`src/rtl/dlt_sig_dac_multi.sv`:
```
// Multi-channel 1st/2nd order delta-sigma DAC with linear ramp toward each new frame.
// One-deep frame buffer: ready is registered !pend; a pending frame loads when the ramp is idle or on its last cycle.
module dlt_sig_dac_multi #(
    parameter int NUM_CH       = 2,
    parameter int SAMPLE_W     = 16,
    parameter int INTERP_SHIFT = 4,
    parameter int DITHER_SHIFT = 0,
    parameter int MIN_OFF      = 0
) (
    input  logic                       clk,
    input  logic                       rst,
    input  logic [NUM_CH*SAMPLE_W-1:0] sample_data,
    input  logic                       sample_valid,
    output logic                       sample_ready,
    input  logic                       order_sel,
    input  logic                       dither_en,
    output logic [NUM_CH*SAMPLE_W-1:0] cur_sample,
    output logic                       busy,
    output logic [NUM_CH-1:0]          audio_out
);
    localparam int ACC_W = SAMPLE_W + 8;
    localparam int SUM_W = ACC_W + 2;
    localparam int CUR_W = SAMPLE_W + 2;
    localparam int STP_W = SAMPLE_W + 1;
    localparam int DIF_W = 21;
    localparam int CNT_W = (INTERP_SHIFT > 0) ? INTERP_SHIFT : 1;

    localparam logic signed [SUM_W-1:0] FS     = SUM_W'(1) <<< (SAMPLE_W + 1);
    localparam logic signed [SUM_W-1:0] SAT_HI = SUM_W'(1) <<< (ACC_W - 2);
    localparam logic signed [SUM_W-1:0] SAT_LO = -SAT_HI;
    localparam logic signed [CUR_W-1:0] CUR_HI = (CUR_W'(1) <<< (SAMPLE_W - 1)) - CUR_W'(1);
    localparam logic signed [CUR_W-1:0] CUR_LO = -CUR_HI - CUR_W'(1);

    function automatic logic signed [ACC_W-1:0] sat_acc(input logic signed [SUM_W-1:0] v);
        if (v > SAT_HI)      return SAT_HI[ACC_W-1:0];
        else if (v < SAT_LO) return SAT_LO[ACC_W-1:0];
        else                 return v[ACC_W-1:0];
    endfunction

    // Floor-rounded negative steps can overshoot by a few LSBs; clamp instead of wrapping.
    function automatic logic signed [SAMPLE_W-1:0] sat_cur(input logic signed [CUR_W-1:0] v);
        if (v > CUR_HI)      return CUR_HI[SAMPLE_W-1:0];
        else if (v < CUR_LO) return CUR_LO[SAMPLE_W-1:0];
        else                 return v[SAMPLE_W-1:0];
    endfunction

    function automatic logic signed [19:0] rotl20(input logic [19:0] v, input int s);
        logic [39:0] w;
        w = {v, v} << (s % 20);
        return w[39:20];
    endfunction

    logic                        pend_q, pend_d, rdy_q, rdy_d, ramp_q, ramp_d, order_q, order_d;
    logic [NUM_CH*SAMPLE_W-1:0]  pend_dat_q, pend_dat_d;
    logic [CNT_W-1:0]            cnt_q, cnt_d;
    logic signed [SAMPLE_W-1:0]  cur_q [NUM_CH];
    logic signed [SAMPLE_W-1:0]  cur_d [NUM_CH];
    logic signed [SAMPLE_W-1:0]  tgt_q [NUM_CH];
    logic signed [SAMPLE_W-1:0]  tgt_d [NUM_CH];
    logic signed [STP_W-1:0]     step_q [NUM_CH];
    logic signed [STP_W-1:0]     step_d [NUM_CH];
    logic signed [19:0]          nprev_q [NUM_CH];
    logic signed [19:0]          nprev_d [NUM_CH];
    logic signed [ACC_W-1:0]     a_q [NUM_CH];
    logic signed [ACC_W-1:0]     a_d [NUM_CH];
    logic signed [ACC_W-1:0]     b_q [NUM_CH];
    logic signed [ACC_W-1:0]     b_d [NUM_CH];
    logic [23:0]                 lfsr_q, lfsr_d;
    logic [NUM_CH-1:0]           out_q, out_d;
    logic                        load;

    assign load = pend_q && (!ramp_q || cnt_q == '0);

    always_comb begin : interp
        logic signed [SAMPLE_W-1:0] base;
        logic signed [SAMPLE_W-1:0] nw;
        base       = '0;
        nw         = '0;
        pend_d     = pend_q;
        pend_dat_d = pend_dat_q;
        ramp_d     = ramp_q;
        cnt_d      = cnt_q;
        cur_d      = cur_q;
        tgt_d      = tgt_q;
        step_d     = step_q;
        if (ramp_q) begin
            if (cnt_q == '0) begin
                ramp_d = 1'b0;
                cur_d  = tgt_q;
            end else begin
                cnt_d = cnt_q - CNT_W'(1);
                for (int k = 0; k < NUM_CH; k++)
                    cur_d[k] = sat_cur(CUR_W'(cur_q[k]) + CUR_W'(step_q[k]));
            end
        end
        if (sample_valid && rdy_q) begin
            pend_d     = 1'b1;
            pend_dat_d = sample_data;
        end
        // On the last ramp cycle the new ramp starts from the exact old target.
        if (load) begin
            pend_d = 1'b0;
            ramp_d = (INTERP_SHIFT > 0);
            cnt_d  = '1;
            for (int k = 0; k < NUM_CH; k++) begin
                base      = ramp_q ? tgt_q[k] : cur_q[k];
                nw        = pend_dat_q[k*SAMPLE_W +: SAMPLE_W];
                tgt_d[k]  = nw;
                cur_d[k]  = (INTERP_SHIFT > 0) ? base : nw;
                step_d[k] = (STP_W'(nw) - STP_W'(base)) >>> INTERP_SHIFT;
            end
        end
        rdy_d = !pend_d;
    end

    always_comb begin : dsm
        logic signed [19:0]      n;
        logic signed [DIF_W-1:0] dif;
        logic signed [SUM_W-1:0] x, fb, dv, an;
        n       = '0;
        dif     = '0;
        x       = '0;
        fb      = '0;
        dv      = '0;
        an      = '0;
        lfsr_d  = {1'b0, lfsr_q[23:1]} ^ (lfsr_q[0] ? 24'hE10000 : 24'h000000);
        order_d = order_sel;
        a_d     = a_q;
        b_d     = b_q;
        nprev_d = nprev_q;
        out_d   = '0;
        for (int k = 0; k < NUM_CH; k++) begin
            n          = rotl20(lfsr_q[19:0], 5 * k);
            nprev_d[k] = n;
            dif        = DIF_W'(n) - DIF_W'(nprev_q[k]);
            dv         = dither_en ? SUM_W'(dif >>> DITHER_SHIFT) : '0;
            x          = SUM_W'(cur_q[k]);
            x          = x + (x <<< 1);
            fb         = out_q[k] ? FS : -FS;
            if (order_q) begin
                a_d[k]   = sat_acc(SUM_W'(a_q[k]) + x - fb);
                an       = SUM_W'(a_d[k]);
                b_d[k]   = sat_acc(SUM_W'(b_q[k]) + an - fb + dv);
                out_d[k] = (b_d[k] >= 0) && !((MIN_OFF != 0) && out_q[k]);
            end else begin
                a_d[k]   = sat_acc(SUM_W'(a_q[k]) + x - fb + dv);
                out_d[k] = (a_d[k] >= 0);
            end
            // Loop order switch: restart both integrators from zero with the output held low.
            if (order_sel != order_q) begin
                a_d[k]   = '0;
                b_d[k]   = '0;
                out_d[k] = 1'b0;
            end
        end
    end

    always_ff @(posedge clk) begin
        if (rst) begin
            pend_q     <= 1'b0;
            pend_dat_q <= '0;
            rdy_q      <= 1'b0;
            ramp_q     <= 1'b0;
            cnt_q      <= '0;
            lfsr_q     <= 24'hFFFFFF;
            order_q    <= 1'b0;
            out_q      <= '0;
            for (int k = 0; k < NUM_CH; k++) begin
                cur_q[k]   <= '0;
                tgt_q[k]   <= '0;
                step_q[k]  <= '0;
                nprev_q[k] <= '0;
                a_q[k]     <= '0;
                b_q[k]     <= '0;
            end
        end else begin
            pend_q     <= pend_d;
            pend_dat_q <= pend_dat_d;
            rdy_q      <= rdy_d;
            ramp_q     <= ramp_d;
            cnt_q      <= cnt_d;
            lfsr_q     <= lfsr_d;
            order_q    <= order_d;
            out_q      <= out_d;
            cur_q      <= cur_d;
            tgt_q      <= tgt_d;
            step_q     <= step_d;
            nprev_q    <= nprev_d;
            a_q        <= a_d;
            b_q        <= b_d;
        end
    end

    assign sample_ready = rdy_q;
    assign busy         = ramp_q || pend_q;
    assign audio_out    = out_q;

    for (genvar g = 0; g < NUM_CH; g++) begin : g_cur
        assign cur_sample[g*SAMPLE_W +: SAMPLE_W] = cur_q[g];
    end
endmodule

```
`config.mk`:
```
export PLATFORM = ihp-sg13g2
export DESIGN_NAME = dlt_sig_dac_multi
export DESIGN_NICKNAME = d
export VERILOG_FILES = /design/src/rtl/dlt_sig_dac_multi.sv
export SDC_FILE = /design/constraint.sdc
export NUM_CORES = 1
export LEC_CHECK = 0
export ABC_AREA = 0
export BUFFER_PORTS_ARGS = -buffer_cell sg13g2_buf_1
export CAP_MARGIN = 20
export CORE_MARGIN = 22
export CORE_UTILIZATION = 65
export CTS_BUF_LIST = sg13g2_buf_8 sg13g2_buf_16
export DETAILED_ROUTE_END_ITERATION = 16
export HOLD_SLACK_MARGIN = 0.1
export PLACE_DENSITY = 0.83
export REMOVE_ABC_BUFFERS = 1
export SYNTH_ARGS = -nofsm -noshare
export SYNTH_HDL_FRONTEND = slang
export SYNTH_SLANG_ARGS = --single-unit
```
`constraint.sdc`:
```
create_clock -name clk -period 11.69 [get_ports clk]
set_clock_uncertainty 0.1 [all_clocks]
set_input_delay 2.338 -clock clk [delete_from_list [all_inputs] [get_ports clk]]
set_output_delay 2.338 -clock clk [all_outputs]
set_load 0.02 [all_outputs]
```
======== Word-level counts from Yosys, hierarchy flattened ========
Cells that the tools add are included.
cells by class
  add/subtract/negate cells ............... 21
  magnitude comparators ................... 20
  equal/unequal tests ..................... 2
  muxes and demuxes ....................... 44
  bitwise gates (word level) .............. 1
  reduce and logical (&&, ||, !) cells .... 10
operators with widths
  cell                                                           number
  two-way mux 24 bit                                             21
  > comparator 26 x 24 -> 1 bit (second input constant)          6
  less-than comparator 26 x 23 -> 1 bit (second input constant)  6
  adder 26 bit                                                   4
  two-way mux 26 bit                                             4
  subtractor 25 x 26 -> 26 bit                                   4
  >= comparator 24 x 1 -> 1 bit (second input constant)          4
  two-way mux 16 bit                                             6
  two-way mux 32 bit                                             3
  adder 24 x 18 -> 25 bit                                        2
  adder 24 x 24 -> 25 bit                                        2
  subtractor 20 x 20 -> 21 bit                                   2
  adder 16 x 17 -> 18 bit                                        2
  adder 16 x 13 -> 17 bit                                        2
  > comparator 17 x 16 -> 1 bit (second input constant)          2
  less-than comparator 17 x 16 -> 1 bit (second input constant)  2
  subtractor 16 x 16 -> 17 bit                                   2
  bitwise XOR 23 x 24 -> 24 bit                                  1
  two-way mux 4 bit                                              3
  two-way mux 1 bit                                              7
  logical NOT 4 bit                                              1
  subtractor 4 x 1 -> 4 bit (second input constant)              1
  logical AND 1 bit                                              2
  logical NOT 1 bit                                              2
  other kinds (6)                                                7
storage, ports and cells
  bits in registers ....................... 292
  bits of input ports ..................... 37
  output and inout port bits .............. 36
  logic and storage cells ................. 118

======== Logic depth before layout (Yosys ltp) ========
Gate-level depths: netlist of run 1.
  depth in word-level cells ............... 16
  gate-level depth with buffers ........... 49
  gate-level depth less buffers ........... 29

======== Worst setup path before layout of run 1 ========
Ideal clock, no wire load.
  path type ............................... input-to-reg
  start point ............................. in dither_en
  end point ............................... reg b_q[43] in the netlist's numbering
  library setup time ...................... 0.117 ns
  arrival time ............................ 6.274 ns
  required time ........................... 11.473 ns
  path slack .............................. 5.199 ns
  stages on the path ...................... 37
  buffers on the path ..................... 15
  cells stage by stage .................... buf_1 buf_2 buf_1 buf_1 buf_2 and2_1 buf_1 xnor2_1 xnor2_1 buf_1 nor3_1 a22oi_1 and3_1 buf_1 nand2_1 a221oi_1 a221oi_1 a21o_1 a221oi_1 buf_4 o21ai_1 buf_4 a21oi_1 o21ai_1 a21o_1 buf_4 a221oi_1 buf_4 nand2_1 a21o_1 a22oi_1 buf_2 mux2_1 buf_4 buf_8 nor3_1 a21o_1
between the ends
  cells in the longest elaborated chain, start to end .. 6
ends and longest elaborated chain
  item                                   RTL line  source
  start: declaration                     16        input logic dither_en,
  two-way mux 26 bit *                   136       dv = dither_en ? SUM_W'(dif >>> DITHER_SHIFT) : '0;
  adder 26 bit *                         143       b_d[k] = sat_acc(SUM_W'(b_q[k]) + an - fb + dv);
  less-than comparator 26 x 23 -> 1 bit  36        else if (v < SAT_LO) return SAT_LO[ACC_W-1:0];
  two-way mux 24 bit                     36
  two-way mux 24 bit *                   35        if (v > SAT_HI) return SAT_HI[ACC_W-1:0];
  two-way mux 24 bit *                   140       if (order_q) begin
  end signal: indexed assignment         174       b_q[k] <= '0;
  end signal: assignment                 190       b_q <= b_d;
  end: declaration                       66        logic signed [ACC_W-1:0] b_q [NUM_CH];
Mark *: on every way between the ends. The rest lies on a longest branch, timed or not. The select of a mux whose other input is x is not followed.
A chain may end at the register's enable or synchronous reset.

======== Worst setup path after layout of run 1 ========
  start point ............................. in dither_en
  end point ............................... reg a_q[24] in the netlist's numbering
between the ends
  cells in the longest elaborated chain, start to end .. 7
ends and longest elaborated chain
  item                                   RTL line  source
  two-way mux 26 bit *                   136
  adder 26 bit *                         146       a_d[k] = sat_acc(SUM_W'(a_q[k]) + x - fb + dv);
  less-than comparator 26 x 23 -> 1 bit  36
  two-way mux 24 bit                     36
  two-way mux 24 bit *                   35
  two-way mux 24 bit * (2 in a row)      140
  end signal: indexed assignment         173       a_q[k] <= '0;
  end signal: assignment                 189       a_q <= a_d;
  end: declaration                       64        logic signed [ACC_W-1:0] a_q [NUM_CH];
Marks and branches as above.

==> results of run 1 <==
## layout make-up
| class | count | area [um^2] |
|---|---|---|
| Multi-Input combinational cell | 4049 | 40700 |
| Tie cell | 272 | 1970 |
| Clock buffer | 49 | 2220 |
| Fill cell | 5035 | 32100 |
| Inverter | 186 | 1020 |
| Sequential cell | 272 | 13300 |
| Timing Repair Buffer | 346 | 2510 |
## cells in the mapped netlist (27+ instances only)
| master | instances |
|---|---|
| a21o_1 | 170 |
| a21oi_1 | 450 |
| a221oi_1 | 100 |
| a22oi_1 | 78 |
| and2_1 | 130 |
| and3_1 | 44 |
| buf_1 | 443 |
| buf_2 | 142 |
| buf_4 | 62 |
| buf_8 | 28 |
| dfrbpq_1 | 272 |
| inv_1 | 183 |
| mux2_1 | 80 |
| nand2_1 | 553 |
| nand2b_1 | 179 |
| nand3_1 | 169 |
| nand4_1 | 53 |
| nor2_1 | 513 |
| nor2b_1 | 136 |
| nor3_1 | 148 |
| nor4_1 | 36 |
| o21ai_1 | 442 |
| or2_1 | 101 |
| or3_1 | 27 |
| xnor2_1 | 386 |
| xor2_1 | 153 |
## metal layers
layer | vias up | wire length, um | global-route usage, %
Metal5 | - | 288 | 0.0583
Metal2 | 15400 | 63900 | 32.9
Metal1 | 17100 | - | -
Metal3 | 1387 | 51100 | 19.0
Metal4 | 21 | 8130 | 0.366
## state kept, by name, indices dropped and copies added (netlist names)
name          cells
a_q              48
b_q              48
cur_sample       32
pend_dat_q       32
tgt_q            32
step_q           26
lfsr_q           24
nprev_q          20
cnt_q             4
audio_out         2
order_q           1
pend_q            1
ramp_q            1
sample_ready      1
## through the flow
| stage | std cells | setup slack [ns] | util, % |
|---|---|---|---|
| global route | 5174 | 3.58 | 65.8 |
| floorplan | 4779 | 5.25 | - |
| finish | 5174 | 4.06 | 65.8 |
| global placement | 5125 | 4.06 | 63.4 |
| detailed placement | 5125 | 3.91 | 63.4 |
| CTS | 5174 | 4.22 | 65.8 |
## cell families (layout without fill, tap and decap cells)
logic type,count (synthesis),count (layout)
flops,272,272
mux,80,80
buf+inv,863,581
compound gates,1249,1249
xor+xnor,539,539
other cells,1,272
simple gates,2181,2181
## path summary, 6_finish.rpt
kind                end  cells after the start  slack [ns]      startpoint
max             a_q[24]                     34        4.06       dither_en
min          lfsr_q[20]                      1        0.18      lfsr_q[21]
max reg2reg     b_q[18]                     35        4.32  cur_sample[20]
min reg2reg  lfsr_q[20]                      1        0.18      lfsr_q[21]
==> results.yml, run 1 <==
timing:
  fin_crit_sh_pct: 65.3
  setup_tns_ns: 0
  fin_crit_ns: 7.63
  hold_viol: 0
  relSlewSlack_pct: 64.6
  fmax_mhz: 131
  setup_viol: 0
  drv_slew: 0
  tightest_slew_ns: 0.888
  whs_ns: 0.185
  fanout_violations: 0
  rsz0062_at_grt: "no"
synthesis:
  yosysSeqAreaShare_pct: 21.8
  synth.top_cell.area_share_pct: 21.8
  synth-simple-area-share_pct: 30.6
  yosysWarnings: 1
  synth_compound_area_share_pct: 20.7
  syn_avg_cell_area_um2: 11.8
  synthTopCellsByArea: "dfrbpq_1 22%, xnor2_1 9.2%, a21oi_1 6.7%"
  synth_top_area_cell: "dfrbpq_1"
  synth_comb_area_leader: "simple AND/OR/NAND/NOR gates"
  synth_xor_area_share_pct: 12.8
  ys_types: 42
  ys_seq_elements: 272
  netlist_area_um2: 61200
  synthFlopType: "dfrbpq_1"
  syn-instance-count: 5185
  synth_mux_area_share_pct: 2.37
setup_path:
  crit_type: "input port to register"
  critPathTopFamily: "simple AND/OR/NAND/NOR gates"
  cp-end-kind: "register"
  critPathArrivalTime_ns: 7.67
  cp_num_buf_inv: 6
  start_kind: "input port"
  crit_slowest_cell: "a221oi_1"
  slowest_delay_ns: 0.30
  cp_common_cell: "buf_1"
  crit_fanout: 8
  cp.required_ns: 11.73
floorplan:
  die_w_um: 351
  core_area_um2: 93900
  ios: 73
  dieArea_um2: 123000
  tapCellCount: 0
  fp-row-count: 81
  fp.dieH_um: 351
  start_util_pct: 65.2
routing:
  final_antenna_net_count: 0
  totalWireLength_mm: 123
  vias: 33900
  wire_per_inst_um: 23.9
  drt_iter0_drc: 2494
  drc: 0
  drt_first_pass_iters: 7
  viasPerCell: 6.55
global_routing:
  grt_overflow: 0
  antenna_found_initial: 0
  grt_pass1_wl_mm: 195
  grt_max_degree: 9
  grtUsageTotal_pct: 12.7
  grt_pass1_vias: 30900
clocking:
  numCtsBuffers: 43
  cts_max_level: 3
  cts-root-buf: "buf_16"
  post_cts_resized: 0
  clockBufferDepth: 3
  clk_latency_ns: 0.28
  cts_hold_buf: 0
  cts_tree: "built"
  postCtsSetupBuffers: 0
  clock_sinks: 272
  clkSlewWorstSetupHoldPaths_ns: 0.03
status:
  status: "completed"
final_layout:
  drive_gt1_share_pct: 1.76
  final_common_cell: "nand2_1"
  antennaDiodeCount: 0
  area_growth_pct: 0.892
  fin_nets: 5207
  final_area_um2: 61800
  most-common-layout-cells: "553 x nand2_1, 513 x nor2_1, 450 x a21oi_1, 442 x o21ai_1, 386 x xnor2_1"
placed_design:
  placed_cell_area_um2: 59600
  gp_congestion: 0.522
  dp_hpwl_mm: 99.7
  port-buffer-count: 72
job:
  cap_violations: 0
worst_hold_path:
  hold_class: "register to register"
Power of run 1 is left out: the tool's default activity adds up to more than one toggle a clock period on the data nets, which glitch-free logic cannot reach.
==> run 2, diff against run 1 <==
--- a/config.mk
+++ b/config.mk
@@ -9,11 +9,11 @@
 export BUFFER_PORTS_ARGS = -buffer_cell sg13g2_buf_1
 export CAP_MARGIN = 20
 export CORE_MARGIN = 22
-export CORE_UTILIZATION = 65
+export CORE_UTILIZATION = 60
 export CTS_BUF_LIST = sg13g2_buf_8 sg13g2_buf_16
 export DETAILED_ROUTE_END_ITERATION = 16
 export HOLD_SLACK_MARGIN = 0.1
-export PLACE_DENSITY = 0.83
+export PLACE_DENSITY = 0.8
 export REMOVE_ABC_BUFFERS = 1
 export SYNTH_ARGS = -nofsm -noshare
 export SYNTH_HDL_FRONTEND = slang
==> constraint.sdc (replaced) <==
create_clock -name clk -period 6.5 [get_ports clk]
set_clock_uncertainty 0.1 [all_clocks]
set_input_delay 1.3 -clock clk [delete_from_list [all_inputs] [get_ports clk]]
set_output_delay 1.3 -clock clk [all_outputs]
set_load 0.02 [all_outputs]
==> run 2 against run 1 <==
  * Wire length increased by 2.1%
  * Sequential cell count unchanged
  * First-iteration DRC count decreased by 4.4%
==> results.yml, run 2 (synthesis gave the netlist of run 1 again) <==
setup_path:
  cp-startpoint: "cur_sample[17]"
  cp-end-kind: "register"
  cp_common_cell: "a221oi_1"
  slowest_delay_ns: 0.25
  ff2ff_setup_slack_ns: 0.45
  crit_slowest_cell: "dfrbpq_1"
  start_kind: "register"
  cp.required_ns: 6.56
  critPathArrivalTime_ns: 6.12
  crit_fanout: 8
  r2r-start: "cur_sample[17]"
  crit_type: "register to register"
final_layout:
  drive_gt1_share_pct: 2.16
  fin_nets: 5270
  final_common_cell: "nand2_1"
  n_fill_cell: 5696
  largestRegisters: "a_q x48, b_q x48"
  post_layout_nonfiller_instances: 5237
  ff_latch_area_um2: 13300
  antennaDiodeCount: 0
  most-common-layout-cells: "553 x nand2_1, 513 x nor2_1, 450 x a21oi_1, 442 x o21ai_1, 387 x buf_1"
  multiInputGateArea_um2: 40700
  area_growth_pct: 1.75
timing:
  hold_viol: 0
  whs_ns: 0.188
  fin_crit_ns: 6.05
  setup_tns_ns: 0
  timing.final.ws_setup_ns: 0.445
  relSlewSlack_pct: 75.0
  fanout_violations: 0
  fmax_mhz: 165
  drv_slew: 0
  tightest_slew_ns: 0.628
  fin_crit_sh_pct: 93.1
  setup_viol: 0
placed_design:
  dp.cells: 5159
  dp_hpwl_mm: 102
  port-buffer-count: 72
  pre_cts_ws_ns: 0.224
  gp_congestion: 0.515
routing:
  totalWireLength_mm: 126
  drt_iter0_drc: 2385
  vias: 33900
  wire_per_inst_um: 24.1
  final_antenna_net_count: 0
  drt_first_pass_iters: 5
  drc: 0
  viasPerCell: 6.48
clocking:
  clkSlewWorstSetupHoldPaths_ns: 0.03
  cts_max_level: 3
  clk_latency_ns: 0.29
  cts_tree: "built"
  cts-root-buf: "buf_16"
  clock_sinks: 272
  numCtsBuffers: 43
  clockBufferDepth: 3
floorplan:
  fp-row-count: 84
  core_area_um2: 101000
  fp.dieH_um: 363
  start_util_pct: 60.4
  die_w_um: 363
  ios: 73
  tapCellCount: 0
  dieArea_um2: 132000
global_routing:
  grt_max_degree: 9
  grtUsageTotal_pct: 12.1
  grt_pass1_wl_mm: 199
  busiest_layer: "Metal2"
  grt_pass1_vias: 31600
  metal2_usage_pct: 30.8
  antenna_found_initial: 0
  grt_overflow: 0
  globalRoutemetal3Util_pct: 18.5
  metal4_usage_pct: 0.511
status:
  status: "completed"
worst_hold_path:
  hold_class: "register to register"
  min_from: "lfsr_q[21]"
job:
  cap_violations: 0
-- run 2: cell count changes in the layout (fill, tap and decap cells not counted) --
cell,delta
buf_8,+2
buf_2,+20
buf_1,+41
-- run 2: final cells by class --
cell class | instances | share of cell area [%]
multi-input cells | 4049 | 65.4
inverters | 186 | 1.64
tie cells | 272 | 3.17
repair buffers | 409 | 4.88
flip-flops and latches | 272 | 21.4
clock buffers | 49 | 3.57
-- run 2: critical path, delay by kind of cell, from the launching register on --
| kind | cells | cell delay [ns] |
|---|---|---|
| xor gates and xnor gates | 1 | 0.17 |
| DFF | 1 | 0.25 |
| and+or+nand+nor | 10 | 1.43 |
| AOI/OAI and AO/OA | 17 | 2.88 |
| buffers and inverters | 6 | 0.99 |
| muxes | 1 | 0.11 |
-- run 2: final timing paths --
kind	cells past startpoint	endpoint
max reg2reg	35	b_q[16]
max	35	b_q[16]
min reg2reg	1	lfsr_q[20]
min	1	lfsr_q[20]
-- run 2: metrics by stage --
stage	util [%]	cell area, um^2
after floorplan	-	57000
after global placement	59.0	59800
after detailed placement	59.0	59800
after CTS	61.2	62000
after global routing	61.5	62300
final	61.5	62300
-- run 2: what timing repair did --
action / in CTS / in global routing
hold buffers: 0 / 0
gates resized for setup: 0 / 1
endpoints found under the setup margin: 0 / 45
setup buffers: 0 / 29
-- run 2: layer usage --
layer,up-vias,wire [um],part of all wire (%)
Metal2,15400,64800,51
Metal5,-,101,0.080
Metal4,14,7910,6.3
Metal1,17200,-,-
Metal3,1274,53300,42
Power of run 2 is left out for the same reason.
==> run 3, diff against run 2 <==
--- a/config.mk
+++ b/config.mk
@@ -9,11 +9,10 @@
 export BUFFER_PORTS_ARGS = -buffer_cell sg13g2_buf_1
 export CAP_MARGIN = 20
 export CORE_MARGIN = 22
-export CORE_UTILIZATION = 60
+export CORE_UTILIZATION = 28
 export CTS_BUF_LIST = sg13g2_buf_8 sg13g2_buf_16
 export DETAILED_ROUTE_END_ITERATION = 16
 export HOLD_SLACK_MARGIN = 0.1
-export PLACE_DENSITY = 0.8
 export REMOVE_ABC_BUFFERS = 1
 export SYNTH_ARGS = -nofsm -noshare
 export SYNTH_HDL_FRONTEND = slang
==> run 3 against run 2 <==
  * Register-to-register slack barely moved
  * Wire length rose by 7.0%
  * First-iteration DRC count decreased by 13%
==> results.yml, run 3 (synthesis gave the netlist of run 1 again) <==
setup_path:
  start_kind: "register"
  crit_type: "register to register"
  cp.required_ns: 6.56
  crit_fanout: 7
  critPathArrivalTime_ns: 6.11
  cp_num_buf_inv: 4
  slowest_delay_ns: 0.34
  cp-end-kind: "register"
  critPathTopFamily: "compound AO/OA/AOI/OAI gates"
  crit_slowest_cell: "nand4_1"
clocking:
  clkSlewWorstSetupHoldPaths_ns: 0.03
  clk_latency_ns: 0.29
  clock_sinks: 272
  cts_hold_buf: 0
  cts-root-buf: "buf_16"
  cts_max_level: 3
  numCtsBuffers: 43
  cts_tree: "built"
  clockBufferDepth: 3
status:
  status: "completed"
final_layout:
  area_growth_pct: 1.74
  most-common-layout-cells: "553 x nand2_1, 513 x nor2_1, 448 x a21oi_1, 442 x o21ai_1, 387 x buf_1"
  final_common_cell: "nand2_1"
  drive_gt1_share_pct: 2.12
  fin_nets: 5266
  antennaDiodeCount: 0
  largestRegisters: "a_q x48, b_q x48"
  multiInputGateArea_um2: 40700
  post-route-util_pct: 28.7
  n_fill_cell: 14900
  ff_latch_area_um2: 13300
routing:
  vias: 33400
  drt_iter0_drc: 2082
  viasPerCell: 6.38
  final_antenna_net_count: 0
  drt_first_pass_iters: 5
  totalWireLength_mm: 135
  drc: 0
  wire_per_inst_um: 25.8
timing:
  tightest_slew_ns: 0.671
  setup_viol: 0
  hold_viol: 0
  fin_crit_ns: 6.05
  relSlewSlack_pct: 73.2
  drv_slew: 0
  fanout_violations: 0
  fmax_mhz: 165
  fin_crit_sh_pct: 93.0
worst_hold_path:
  hold_class: "register to register"
placed_design:
  dp_hpwl_mm: 111
  gp_congestion: 0.503
  port-buffer-count: 72
global_routing:
  globalRoutemetal3Util_pct: 10.6
  grt_pass1_wl_mm: 209
  grt_pass1_vias: 32000
  metal4_usage_pct: 0.164
  grt_max_degree: 9
  antenna_found_initial: 2
  grt_overflow: 0
  busiest_layer: "Metal2"
  grtUsageTotal_pct: 6.43
  metal2_usage_pct: 15.3
floorplan:
  die_w_um: 512
  fp.dieH_um: 512
  tapCellCount: 0
  ios: 73
  fp-row-count: 123
  core_area_um2: 217000
  start_util_pct: 28.2
  dieArea_um2: 262000
job:
  cap_violations: 0
==> run 3: cell count changes in the layout (fill, tap and decap cells not counted) <==
cell / previous run / this run
buf_4: 0 / 3
a21oi_2: 8 / 10
buf_2: 20 / 13
a21oi_1: 450 / 448
==> run 3: cell type report <==
class	count	share of cell area [%]
Tie cell	272	3.17
Sequential cell	272	21.4
Clock buffer	49	3.57
Timing Repair Buffer	405	4.84
Multi-Input combinational cell	4049	65.4
Inverter	186	1.64
==> run 3: metal layers <==
layer | wire, um | vias up
Metal5 | 382 | -
Metal4 | 5780 | 38
Metal3 | 60900 | 1051
Metal2 | 67900 | 15100
Metal1 | - | 17200
==> run 3: what timing repair did <==
item                       4_1_cts  5_1_grt
setup buffers                    0       21
gates resized for setup          0        2
setup endpoints to repair        0       44
==> run 3: per-stage QoR <==
stage	worst slack, ns	hold slack, ns	setup TNS (ns)	instances	area [um^2]
after floorplan	0.721	0.166	0	4779	57000
after global placement	0.434	0.171	0	5163	59900
after detailed placement	0.344	0.172	0	5163	59900
after CTS	0.338	0.167	0	5212	62100
after global routing	-0.0317	0.171	-0.205	5233	62300
final	0.453	0.177	0	5233	62300
==> run 3: path summary, 6_finish.rpt <==
| check | from | to | slack (ns) | depth (start not counted) |
|---|---|---|---|---|
| setup reg to reg | cur_sample[2] | b_q[26] | 0.45 | 32 |
| hold reg to reg | lfsr_q[21] | lfsr_q[20] | 0.18 | 1 |
| hold / removal | lfsr_q[21] | lfsr_q[20] | 0.18 | 1 |
| setup / recovery | cur_sample[2] | b_q[26] | 0.45 | 32 |
Power of run 3 is left out for the same reason.
